$ cat config.mk
export PLATFORM = ihp-sg13g2
export DESIGN_NAME = text_cursor_writer
export DESIGN_NICKNAME = d
export VERILOG_FILES = /design/src/rtl/text_pkg.sv /design/src/rtl/screen_sweep_counter.sv /design/src/rtl/text_cursor_writer.sv
export SDC_FILE = /design/constraint.sdc
export NUM_CORES = 1
export LEC_CHECK = 0
export BUFFER_PORTS_ARGS = -buffer_cell sg13g2_buf_4
export CAP_MARGIN = 20
export CORE_ASPECT_RATIO = 1.1
export CORE_MARGIN = 24
export CORE_UTILIZATION = 30
export DETAILED_ROUTE_END_ITERATION = 10
export PLACE_DENSITY_LB_ADDON = 0.2
export SYNTH_ARGS = -nofsm -noshare
export SYNTH_HDL_FRONTEND = slang
export SYNTH_SLANG_ARGS = --single-unit
$ cat constraint.sdc
create_clock -name clk -period 2.2 [get_ports clk]
set_input_delay 0.33 -clock clk [delete_from_list [all_inputs] [get_ports clk]]
set_output_delay 0.33 -clock clk [all_outputs]
set_load 0.02 [all_outputs]
$ cat src/rtl/text_pkg.sv
// Shared constants for the text console: screen size defaults,
// control-character codes and the cursor writer state encoding.
package text_pkg;

    localparam int COLS_DEF = 32;
    localparam int ROWS_DEF = 4;

    localparam logic [7:0] CH_CR    = 8'h0D;
    localparam logic [7:0] CH_LF    = 8'h0A;
    localparam logic [7:0] CH_BS    = 8'h08;
    localparam logic [7:0] CH_FF    = 8'h0C;
    localparam logic [7:0] CH_BLANK = 8'h20;

    typedef enum logic {
        IDLE  = 1'b0,
        CLEAR = 1'b1
    } state_e;

endpackage

$ cat src/rtl/screen_sweep_counter.sv
// Row-major cell counter over a ROWS x COLS screen.
// Ports: start (restart at 0,0), row/col (current cell), last (final cell).
module screen_sweep_counter #(
    parameter int ROWS = 4,
    parameter int COLS = 32,
    localparam int CW = (COLS > 1) ? $clog2(COLS) : 1,
    localparam int RW = (ROWS > 1) ? $clog2(ROWS) : 1
) (
    input  logic          clk,
    input  logic          reset,
    input  logic          start,
    output logic [RW-1:0] row,
    output logic [CW-1:0] col,
    output logic          last
);

    logic [RW-1:0] row_q, row_d;
    logic [CW-1:0] col_q, col_d;
    logic          run_q, run_d;

    logic row_end;
    logic col_end;

    assign row_end = (row_q == RW'(ROWS - 1));
    assign col_end = (col_q == CW'(COLS - 1));

    always_comb begin
        row_d = row_q;
        col_d = col_q;
        run_d = run_q;
        if (start) begin
            row_d = '0;
            col_d = '0;
            run_d = 1'b1;
        end else if (run_q) begin
            if (col_end) begin
                col_d = '0;
                if (row_end) begin
                    row_d = '0;
                    run_d = 1'b0;
                end else begin
                    row_d = row_q + RW'(1);
                end
            end else begin
                col_d = col_q + CW'(1);
            end
        end
    end

    always_ff @(posedge clk or negedge reset) begin
        if (!reset) begin
            row_q <= '0;
            col_q <= '0;
            run_q <= 1'b0;
        end else begin
            row_q <= row_d;
            col_q <= col_d;
            run_q <= run_d;
        end
    end

    assign row  = row_q;
    assign col  = col_q;
    assign last = run_q & row_end & col_end;

endmodule

$ cat src/rtl/text_cursor_writer.sv
// UART byte stream to text-RAM write commands with cursor tracking.
// Ports: rx_* (byte in), clr (clear), wr_* (RAM write), cur_* / busy (status).
module text_cursor_writer
    import text_pkg::*;
#(
    parameter int         COLS     = COLS_DEF,
    parameter int         ROWS     = ROWS_DEF,
    parameter int         HOME_COL = 0,
    parameter int         HOME_ROW = 0,
    parameter logic [7:0] BLANK    = CH_BLANK,
    localparam int CW = (COLS > 1) ? $clog2(COLS) : 1,
    localparam int RW = (ROWS > 1) ? $clog2(ROWS) : 1
) (
    input  logic          clk,
    input  logic          reset,
    input  logic [7:0]    rx_data,
    input  logic          rx_valid,
    output logic          rx_ready,
    input  logic          clr,
    output logic          wr_en,
    output logic [RW-1:0] wr_row,
    output logic [CW-1:0] wr_col,
    output logic [7:0]    wr_data,
    output logic [RW-1:0] cur_row,
    output logic [CW-1:0] cur_col,
    output logic          busy
);

    state_e        state_q, state_d;
    logic [RW-1:0] row_q, row_d;
    logic [CW-1:0] col_q, col_d;
    logic          prev_cr_q, prev_cr_d;
    logic          wr_en_q, wr_en_d;
    logic [RW-1:0] wr_row_q, wr_row_d;
    logic [CW-1:0] wr_col_q, wr_col_d;
    logic [7:0]    wr_data_q, wr_data_d;

    logic          sweep_start;
    logic [RW-1:0] sweep_row;
    logic [CW-1:0] sweep_col;
    logic          sweep_last;

    logic          accept;
    logic          is_print;
    logic [RW-1:0] row_inc;

    screen_sweep_counter #(
        .ROWS (ROWS),
        .COLS (COLS)
    ) u_sweep (
        .clk   (clk),
        .reset (reset),
        .start (sweep_start),
        .row   (sweep_row),
        .col   (sweep_col),
        .last  (sweep_last)
    );

    assign rx_ready = (state_q == IDLE) & ~clr;
    assign accept   = rx_valid & rx_ready;
    assign is_print = (rx_data >= 8'h20) & (rx_data <= 8'h7E);
    assign row_inc  = (row_q == RW'(ROWS - 1)) ? '0 : row_q + RW'(1);

    always_comb begin
        state_d     = state_q;
        row_d       = row_q;
        col_d       = col_q;
        prev_cr_d   = prev_cr_q;
        wr_en_d     = 1'b0;
        wr_row_d    = wr_row_q;
        wr_col_d    = wr_col_q;
        wr_data_d   = wr_data_q;
        sweep_start = 1'b0;
        if (clr) begin
            // A clear always (re)starts the sweep from (0,0).
            state_d     = CLEAR;
            sweep_start = 1'b1;
        end else if (state_q == CLEAR) begin
            if (sweep_last) begin
                state_d   = IDLE;
                row_d     = RW'(HOME_ROW);
                col_d     = CW'(HOME_COL);
                prev_cr_d = 1'b0;
            end
        end else if (accept) begin
            prev_cr_d = 1'b0;
            unique case (1'b1)
                is_print: begin
                    wr_en_d   = 1'b1;
                    wr_row_d  = row_q;
                    wr_col_d  = col_q;
                    wr_data_d = rx_data;
                    if (col_q == CW'(COLS - 1)) begin
                        col_d = '0;
                        row_d = row_inc;
                    end else begin
                        col_d = col_q + CW'(1);
                    end
                end
                (rx_data == CH_CR): begin
                    row_d     = row_inc;
                    col_d     = CW'(HOME_COL);
                    prev_cr_d = 1'b1;
                end
                (rx_data == CH_LF): begin
                    // LF directly after CR is part of a CRLF pair.
                    if (!prev_cr_q) begin
                        row_d = row_inc;
                        col_d = CW'(HOME_COL);
                    end
                end
                (rx_data == CH_BS): begin
                    if (col_q != '0) begin
                        col_d     = col_q - CW'(1);
                        wr_en_d   = 1'b1;
                        wr_row_d  = row_q;
                        wr_col_d  = col_q - CW'(1);
                        wr_data_d = BLANK;
                    end else if (row_q != '0) begin
                        row_d     = row_q - RW'(1);
                        col_d     = CW'(COLS - 1);
                        wr_en_d   = 1'b1;
                        wr_row_d  = row_q - RW'(1);
                        wr_col_d  = CW'(COLS - 1);
                        wr_data_d = BLANK;
                    end
                end
                (rx_data == CH_FF): begin
                    state_d     = CLEAR;
                    sweep_start = 1'b1;
                end
                default: begin
                end
            endcase
        end
    end

    always_ff @(posedge clk or negedge reset) begin
        if (!reset) begin
            state_q   <= IDLE;
            row_q     <= RW'(HOME_ROW);
            col_q     <= CW'(HOME_COL);
            prev_cr_q <= 1'b0;
            wr_en_q   <= 1'b0;
            wr_row_q  <= '0;
            wr_col_q  <= '0;
            wr_data_q <= '0;
        end else begin
            state_q   <= state_d;
            row_q     <= row_d;
            col_q     <= col_d;
            prev_cr_q <= prev_cr_d;
            wr_en_q   <= wr_en_d;
            wr_row_q  <= wr_row_d;
            wr_col_q  <= wr_col_d;
            wr_data_q <= wr_data_d;
        end
    end

    // During a sweep the write port is fed straight from the counter flops.
    assign busy    = (state_q == CLEAR);
    assign wr_en   = busy | wr_en_q;
    assign wr_row  = busy ? sweep_row : wr_row_q;
    assign wr_col  = busy ? sweep_col : wr_col_q;
    assign wr_data = busy ? BLANK : wr_data_q;
    assign cur_row = row_q;
    assign cur_col = col_q;

endmodule

* After elaboration in Yosys (flattened, before gate mapping)
Cells that the tools add are included.
Cells by class: reduce and logical (&&, ||, !) cells 12, muxes and demuxes 54, order comparisons 2, equal/unequal tests 15, bitwise logic cells 8, add/sub/neg operators 6
Operators by type and width (number):
- $mux W5 | 11
- $eq A8 B4 Y1 const B | 4
- $mux W2 | 14
- $mux W8 | 3
- $mux W1 | 20
- $pmux W5 S4 | 1
- $pmux W8 S2 | 1
- $add A5 B1 Y5 const B | 2
- $eq A5 B5 Y1 const B | 2
- $pmux W5 S2 | 1
- $reduce_bool A2 Y1 | 5
- $reduce_bool A5 Y1 | 2
- $ge A8 B6 Y1 const B | 1
- $le A8 B7 Y1 const B | 1
- $pmux W2 S4 | 1
- $reduce_and A8 Y1 | 1
- $ne A3 B2 Y1 const B | 2
- $ne A3 B3 Y1 const B | 2
- $reduce_and A6 Y1 | 1
- $and A1 B1 Y1 | 5
- $reduce_and A5 Y1 | 1
- $sub A5 B1 Y5 const B | 1
- $add A2 B1 Y2 const B | 2
- $eq A2 B2 Y1 const B | 2
- 10 further kinds | 11
Word-level totals: word-level logic and storage cells 108, register bits 33

* Longest topological paths before layout
Gate-level depths: netlist of run 1.
depth after elaboration 8, depth in mapped cells 9

* Modules after synthesis
A second synthesis of run 1 with hierarchy kept.
Unflattened totals: cell total of the unflattened synthesis 245, area total of the unflattened synthesis 3835.3 sq um
By module, submodules not included:
- text_cursor_writer | times used 1, seq. area each 1224.7 sq um, area each 3135.0 sq um, cells an instance 207
- screen_sweep_counter | times used 1, seq. area each 391.9 sq um, area each 700.4 sq um, cells an instance 38

* Least setup slack after synthesis of run 1
No wires, ideal clock.
kind input to register, start point input rx_data[5], end point register wr_data_q[3], setup time 122 ps, stages 6, slack 729 ps, arrival time 1349 ps, cells stage by stage or4_1 -> nor4_2 -> o21ai_1 -> a21oi_2 -> buf_2 -> mux2_1
Between the ends: cells in the longest elaborated chain, start to end 4
Ends and longest elaborated chain:
- start, declared | line text_cursor_writer.sv:16 | input logic [7:0] rx_data,
- $ge A8 B6 Y1 or $le A8 B7 Y1 (tied branches) | line text_cursor_writer.sv:61 | assign is_print = (rx_data >= 8'h20) & (rx_data <= 8'h7E);
- $and A1 B1 Y1 | line text_cursor_writer.sv:61
- $reduce_bool A2 Y1 (no source line)
- $reduce_and A5 Y1 (no source line)
- end signal, assigned | line text_cursor_writer.sv:156 | wr_data_q <= wr_data_d;
- end, declared | line text_cursor_writer.sv:36 | logic [7:0] wr_data_q, wr_data_d;
Parallel ways exist; a longest one is shown, timed or not. A chain may end at the register's enable or synchronous reset.

* Worst setup path after layout of run 1
start point input rx_data[5], end point register wr_col_q[2]
Between the ends: cells in the longest elaborated chain, start to end 4
Ends and longest elaborated chain:
- $ge A8 B6 Y1 or $le A8 B7 Y1 (tied branches) | line text_cursor_writer.sv:61
- $and A1 B1 Y1 | line text_cursor_writer.sv:61
- $reduce_bool A2 Y1 (no source line)
- $reduce_and A5 Y1 (no source line)
- end signal, assigned | line text_cursor_writer.sv:155 | wr_col_q <= wr_col_d;
- end, declared | line text_cursor_writer.sv:35 | logic [CW-1:0] wr_col_q, wr_col_d;
Parallel ways exist; a longest one is shown, timed or not.

==> flow_summary.ini, run 1 <==
[status]
status = finished clean

[pwr]
total_leakage_power_uw = 0.458
powerDensity_nw_per_um2 = 284
ir_worst_vdd_uv = 1870
power_uw = 1210

[setup_path]
ff2ff_setup_slack_ns = 0.69
slowest_delay_ns = 0.24
crit_path_start_kind = input pin
cp.depth = 9
arrival_ns = 1.63
r2r_cells = 6
worstSetupEndpointType = register
reg2reg_to = cur_col[4]
critPathKind = input pin to register
crit_fanout = 7
r2r_start = cur_col[2]
path_delay_family = simple AND/OR/NAND/NOR gates
cp.required_ns = 2.30
crit_slowest_cell = or4_1
critPathMostFrequentCell = buf_1
critPathBufInv = 3
worstPathCellList = buf_4 > or4_1 > nor4_2 > o21ai_1 > a21oi_2 > buf_1 > buf_1 > nor2_1 > a21oi_1

[clock_tree]
cts_setup_buffers = 0
cts_made_buffers = 9
cts-root-buf = buf_4
clock_latency_ns = 0.22
htree_levels = 3
clockBufferDepth = 2
clock_sinks = 33
holdBufCountCts = 0
cts_tree = built
clkTransAtPathRegs_ns = 0.04
ctsResizeCount = 0

[timing]
clock.fmax_mhz = 652
fin_crit_sh_pct = 69.7
finalHoldViolations = 0
holdWs_ns = 0.285
drv_fanout = 0
finClkSkew_ns = 0.00442
report.final.slew_viol_count = 0
maxSlewHeadroom_pct = 82.4
rsz0062_at_grt = false
tightestPinTransition_ns = 0.442
min_period_ns = 1.53
setup_tns_ns = 0
setup_viol = 0

[global_routing]
grt_pass1_wl_um = 11900
grt_overflow = 0
grtUsageTotal_pct = 4.38
antenna_found_initial = 0
grt_start_max_net_pins = 9
grt_pass1_vias = 1804

[route]
first_pass_iters = 4
routedWlPerCell_um = 27.0
drt_wl_total_um = 7550
vias_per_cell = 6.00
first_iter_violations = 99
vias = 1679
postRouteAntennaNets = 0
drc = 0

[synth]
avgSynthCellArea_um2 = 16.0
synthCells = 220
synth_nets = 232
synth_top_cell_by_area = dfrbpq_1
yosysUniqueCellTypes = 29
synth_seq_cells = 33
yosys_warnings = 1
synth.area.top_cells = dfrbpq_1 46%, mux2_1 6.7%, nor2_1 4.5%
synth_seq_area_share_pct = 46.0
syn_area_um2 = 3510
synth.top_cell.area_share_pct = 46.0

[floorplanning]
die_h_um = 162
core_um2 = 11300
fp-row-count = 29
die_width_um = 151
ios = 37
start_util_pct = 31.1
num_tap_cells = 0
dieArea_um2 = 24400

[layout]
drive_above_1_share_pct = 17.1
area_growth_pct = 21.1
final_nets = 287
layout_common_cells = 45 x buf_4, 33 x dfrbpq_1, 22 x nor2_1
mostFrequentLayoutCell = buf_4
num_antenna_cells = 0
fillCellCount = 747

[placement]
routabilityCongestion = 0.470
place_hpwl_um = 6000
port_buffers = 36

[min_path]
hp-class = register to register
hp-start = wr_data_q[7]
hold_path_end = wr_data_q[7]
hold_depth = 1

[flow_run]
cap_violations = 0
-- routing by layer --
layer	track usage [%]	routed length, um	vias up
Metal5	0	0	-
Metal4	0	152	0
Metal3	6.61	3150	24
Metal2	11.5	4250	748
Metal1	-	-	907
-- logic make-up (layout without fill, tap and decap cells) --
kind of cell	Yosys count	count (layout)	share of synthesized area (%)
AND/OR/NAND/NOR	91	91	23.9
multiplexers	13	13	6.71
buffers and inverters	23	83	4.23
XOR/XNOR	12	12	4.96
flip-flops	33	33	46.0
AO/OA/AOI/OAI	48	48	14.2
-- worst max-delay path by stage --
stage                           from           end
after floorplan           rx_data[5]  wr_data_q[3]
after global placement    rx_data[5]   wr_col_q[2]
after detailed placement  rx_data[5]   wr_col_q[1]
after CTS                       busy     wr_col[2]
after global routing      rx_data[5]   wr_col_q[1]
final                     rx_data[5]   wr_col_q[2]
-- power by group --
| part | internal, uW | switching [uW] | total, uW |
|---|---|---|---|
| Combinational | 35.3 | 40.0 | 75.3 |
| Sequential | 814 | 9.56 | 823 |
| Clock | 159 | 150 | 310 |
| Total | 1010 | 200 | 1210 |
-- metrics by stage --
stage | worst slack, ns | cell area [um^2] | cells | utilization (%)
final | 0.667 | 4260 | 280 | 37.6
after global routing | 0.536 | 4260 | 280 | 37.6
after CTS | 0.647 | 4260 | 280 | 37.6
after detailed placement | 0.439 | 4090 | 264 | 36.1
after global placement | 0.467 | 4090 | 264 | 36.1
after floorplan | 0.729 | 3510 | 220 | -
-- sequential cells by signal (all words and copies together) (netlist names) --
register       cells
wr_data_q          8
wr_en_q            1
wr_col_q           5
u_sweep.col        5
prev_cr_q          1
busy               1
u_sweep.row        2
cur_col            5
cur_row            2
u_sweep.run_q      1
wr_row_q           2
-- area by class of cell --
cell class,instances,area [um^2],share of cell area [%]
Clock buffer,9,131,3.07
Timing Repair Buffer,53,646,15.2
Sequential cell,33,1620,38.0
Clock inverter,7,38.1,0.895
Multi-Input combinational cell,164,1750,41.1
Inverter,14,76.2,1.79
-- synthesized netlist by cell type --
master,instances
a21o_1,8
a21oi_1,14
a21oi_2,1
a221oi_1,3
a22oi_1,8
and2_1,4
and3_1,3
and4_1,2
buf_1,5
buf_2,4
dfrbpq_1,33
inv_1,14
mux2_1,13
nand2_1,9
nand2_2,1
nand2b_1,8
nand3_1,8
nand3b_1,1
nand4_1,3
nor2_1,22
nor2b_1,13
nor3_1,5
nor4_1,4
nor4_2,1
o21ai_1,14
or2_1,4
or4_1,3
xnor2_1,7
xor2_1,5
-- worst reg2reg max path, delay by kind of cell, from the launching register on --
family             cells  stage delay [ns]
AOI/OAI and AO/OA      3             0.52
DFF                    1             0.25
and+or+nand+nor        3             0.61
(Power assumes the default switching activity.)
==> run 2, diff against run 1 <==
==> constraint.sdc (replaced) <==
create_clock -name clk -period 1.39 [get_ports clk]
set_input_delay 0.2085 -clock clk [delete_from_list [all_inputs] [get_ports clk]]
set_output_delay 0.2085 -clock clk [all_outputs]
set_load 0.02 [all_outputs]
==> run 2 against run 1 <==
Net effect: core utilization is 2.4 points higher; sequential power rose by 58%; clock power rose by 63%; critical endpoint is now wr_col[2].
==> flow_summary.ini, run 2 (synthesis results as in run 1) <==
[setup_path]
r2r_start = cur_col[2]
critPathBufInv = 3
worstSetupEndpointType = output pin
worstPathCellList = buf_1 > buf_2 > mux2_1 > buf_4
crit_path_start_kind = register
critPathKind = register to output pin
slowest_delay_ns = 0.22
path_delay_family = buffers and inverters
crit_start = busy
arrival_ns = 1.05
crit_fanout = 8
cp.required_ns = 1.18
crit_slowest_cell = dfrbpq_1

[timing]
tightestPinTransition_ns = 0.363
report.final.slew_viol_count = 0
setup_slack_ns = 0.131
setup_viol = 0
fin_crit_sh_pct = 90.6
finalHoldViolations = 0
drv_fanout = 0
holdWs_ns = 0.178
finClkSkew_ns = 0.00670
min_period_ns = 1.26
rsz0062_at_grt = false
maxSlewHeadroom_pct = 85.5
clock.fmax_mhz = 794

[global_routing]
grt_overflow = 0
grt_pass1_wl_um = 12800
grtUsageTotal_pct = 4.68
antenna_found_initial = 0
grt_start_max_net_pins = 9
grt_pass1_vias = 1974

[clock_tree]
clock_latency_ns = 0.23
holdBufCountCts = 0
clkTransAtPathRegs_ns = 0.04
clockBufferDepth = 2
ctsResizeCount = 0
clock_sinks = 33
cts_setup_buffers = 0
cts_made_buffers = 9
cts_tree = built
htree_levels = 3
cts-root-buf = buf_4

[floorplanning]
die_h_um = 162
fp-row-count = 29
ios = 37
dieArea_um2 = 24400
start_util_pct = 31.1
core_um2 = 11300
num_tap_cells = 0
die_width_um = 151

[route]
drt-metal2-wl_um = 4490
drt_wl_total_um = 7890
drc = 0
routedWlPerCell_um = 25.4
routed-wl-metal3_um = 3300
vias_per_cell = 5.79
postRouteAntennaNets = 0
routed.top_layer = Metal4
wl_metal4_um = 97
vias = 1801
first_iter_violations = 74
first_pass_iters = 4

[pwr]
power_uw = 1940
total_leakage_power_uw = 0.441
ir_worst_vdd_uv = 2600
powerDensity_nw_per_um2 = 427

[layout]
drive_above_1_share_pct = 19.0
final_nets = 318
final_util_pct = 40.1
regMostFlops = wr_data_q
num_antenna_cells = 0
largest_register_ffs = 8
mostFrequentLayoutCell = buf_4
area_growth_pct = 29.0
layout_common_cells = 46 x buf_4, 39 x buf_1, 33 x dfrbpq_1

[placement]
port_buffers = 36
routabilityCongestion = 0.460
place_hpwl_um = 6400
pre_cts_slack_ns = -0.00578

[status]
status = finished clean

[min_path]
hp-class = input pin to asynchronous set/reset pin

[flow_run]
cap_violations = 0
-- run 2: layout make-up --
type                    instances  area [um^2]
inverters                      14         76.2
clock inverters                 7         38.1
repair buffers                 84          907
clock buffers                   9          131
fillers                       751         6780
multi-input cells             164         1760
flip-flops and latches         33         1620
-- run 2: power by group --
part,total (uW),internal (uW),switching (uW)
combinational,132,62.7,69.8
sequential,1300,1290,11.8
clock,505,252,253
total,1940,1600,334
-- run 2: worst register-to-register path, stage by stage, from the launching register on --
cell and delay, ns:
dfrbpq_1 0.19, buf_1 0.15, and3_1 0.18, and2_1 0.12
nand3_1 0.09, a22oi_1 0.20, nand2b_1 0.12, nand3_1 0.07
-- run 2: worst paths after layout --
check	end	slack (ns)	depth (start not counted)
min reg2reg	wr_data_q[7]	0.28	1
min	busy	0.18	1
max	wr_col[2]	0.13	4
min in group clk	wr_data_q[4]	0.18	2
max reg2reg	cur_row[1]	0.16	7
max in group asynchronous	wr_data_q[7]	0.92	2
-- run 2: layer usage --
metal / global-route usage, % / vias up
Metal5: 0 / -
Metal4: 0 / 0
Metal3: 7.04 / 24
Metal2: 12.3 / 802
Metal1: - / 975
-- run 2: per-stage QoR --
stage	TNS, ns	std cells	cell area [um^2]
5_1_grt	0	311	4530
4_1_cts	0	311	4520
6_report	0	311	4530
3_3_place_gp	0	295	4350
2_1_floorplan	0	220	3520
3_5_place_dp	-0.0117	295	4350
==> run 3, diff against run 2 <==
==> constraint.sdc (replaced) <==
create_clock -name clk -period 1.39 [get_ports clk]
set_input_delay 0.0695 -clock clk [delete_from_list [all_inputs] [get_ports clk]]
set_output_delay 0.0695 -clock clk [all_outputs]
set_load 0.02 [all_outputs]
==> run 3 against run 2 <==
Net effect: critical path depth grew 3; setup slack worse by 0.012 ns; core utilization is 0.96 points lower; clock power fell by 4%; design area is 2.4% lower; maximum frequency down 0.95%.
==> flow_summary.ini, run 3 (synthesis results as in run 1) <==
[clock_tree]
htree_levels = 3
clkTransAtPathRegs_ns = 0.04
holdBufCountCts = 0
cts_tree = built
cts-root-buf = buf_4
clock_latency_ns = 0.22
clockBufferDepth = 2
clock_sinks = 33
cts_made_buffers = 9

[setup_path]
crit_slowest_cell = or4_1
critPathKind = register to register
arrival_ns = 1.38
crit_path_start_kind = register
worstSetupEndpointType = register
critPathBufInv = 1
path_delay_family = simple AND/OR/NAND/NOR gates
cp.required_ns = 1.50
worstPathCellList = or4_1 > nor4_1 > a22oi_1 > buf_1 > and3_1 > a21oi_1 > a21o_1
slowest_delay_ns = 0.22
crit_fanout = 3

[layout]
layout_common_cells = 45 x buf_4, 33 x dfrbpq_1, 28 x buf_1
drive_above_1_share_pct = 18.5
fin_area_um2 = 4420
multiInputGateArea_um2 = 1750
fillCellCount = 755
num_antenna_cells = 0
regArea_um2 = 1620
mostFrequentLayoutCell = buf_4
largest_register_ffs = 8
regMostFlops = wr_data_q
area_growth_pct = 25.9
final_nets = 304

[placement]
place_area_um2 = 4250
place_hpwl_um = 6330
routabilityCongestion = 0.468
port_buffers = 36

[floorplanning]
die_width_um = 151
num_tap_cells = 0
fp-row-count = 29
start_util_pct = 31.1
die_h_um = 162
ios = 37
core_um2 = 11300
dieArea_um2 = 24400

[flow_run]
cap_violations = 0

[global_routing]
grt_pass1_vias = 1808
grtUsageTotal_pct = 4.49
grt_overflow = 0
grt_pass1_wl_um = 12200
grt_start_max_net_pins = 9
antenna_found_initial = 0

[route]
first_iter_violations = 128
routed-wl-metal3_um = 3220
postRouteAntennaNets = 0
drc = 0
vias = 1726
wl_metal4_um = 116
drt-metal2-wl_um = 4490
vias_per_cell = 5.81
first_pass_iters = 4
routedWlPerCell_um = 26.3
drt_wl_total_um = 7820

[min_path]
hp-class = input pin to register

[timing]
fin_crit_sh_pct = 91.4
maxSlewHeadroom_pct = 88.6
finClkSkew_ns = 0.00611
finalHoldViolations = 0
rsz0062_at_grt = false
clock.fmax_mhz = 787
report.final.slew_viol_count = 0
tightestPinTransition_ns = 0.287
setup_viol = 0
holdWs_ns = 0.0547
drv_fanout = 0
setup_tns_ns = 0
min_period_ns = 1.27

[pwr]
ir_worst_vdd_uv = 4990
powerDensity_nw_per_um2 = 432
total_leakage_power_uw = 0.445

[status]
status = finished clean
-- run 3: metrics by stage --
stage	std cells	util (%)	power, uW	worst slack [ns]
final	297	39.1	1910	0.119
after global routing	297	39.1	1990	0.0274
after CTS	297	39.1	1930	0.0462
after detailed placement	281	37.6	1440	0.0881
after global placement	281	37.6	1440	0.106
after floorplan	220	-	1370	0.0418
-- run 3: final timing paths --
path,start,end,slack [ns],depth (start not counted)
max in group asynchronous,reset,wr_data_q[4],1.03,2
min in group asynchronous,reset,cur_row[1],0.06,1
min reg2reg,wr_data_q[7],wr_data_q[7],0.27,1
max reg2reg,cur_col[1],cur_col[1],0.12,7
max,cur_col[1],cur_col[1],0.12,7
min,rx_data[4],wr_data_q[4],0.05,2
-- run 3: worst register-to-register path, stage by stage (launching register included) --
cell	delay, ns
dfrbpq_1	0.19
or4_1	0.22
nor4_1	0.22
a22oi_1	0.16
buf_1	0.11
and3_1	0.10
a21oi_1	0.07
a21o_1	0.08
-- run 3: power breakdown --
| group | switching, uW | total [uW] | internal [uW] |
|---|---|---|---|
| clock | 234 | 486 | 252 |
| sequential | 12.2 | 1300 | 1290 |
| combinational | 68.1 | 127 | 58.6 |
| total | 314 | 1910 | 1600 |
-- run 3: layout make-up --
class	instances	area share, %
multi-input combinational	164	39.6
sequential	33	36.5
clock buffer	9	2.95
inverter	14	1.72
clock inverter	7	0.861
timing repair buffer	70	18.3
-- run 3: per-layer routing --
layer   global-route usage [%]  share of wire, %  up-vias
Metal1                       -                 -      945
Metal2                    11.7                57      758
Metal3                    6.83                41       23
Metal4                       0               1.5        0
Metal5                       0                 0        -
-- run 3: timing repair --
item	CTS	global route
setup buffers	0	0
gates resized for setup	1	1
pin swaps	0	0
setup endpoints to repair	1	1
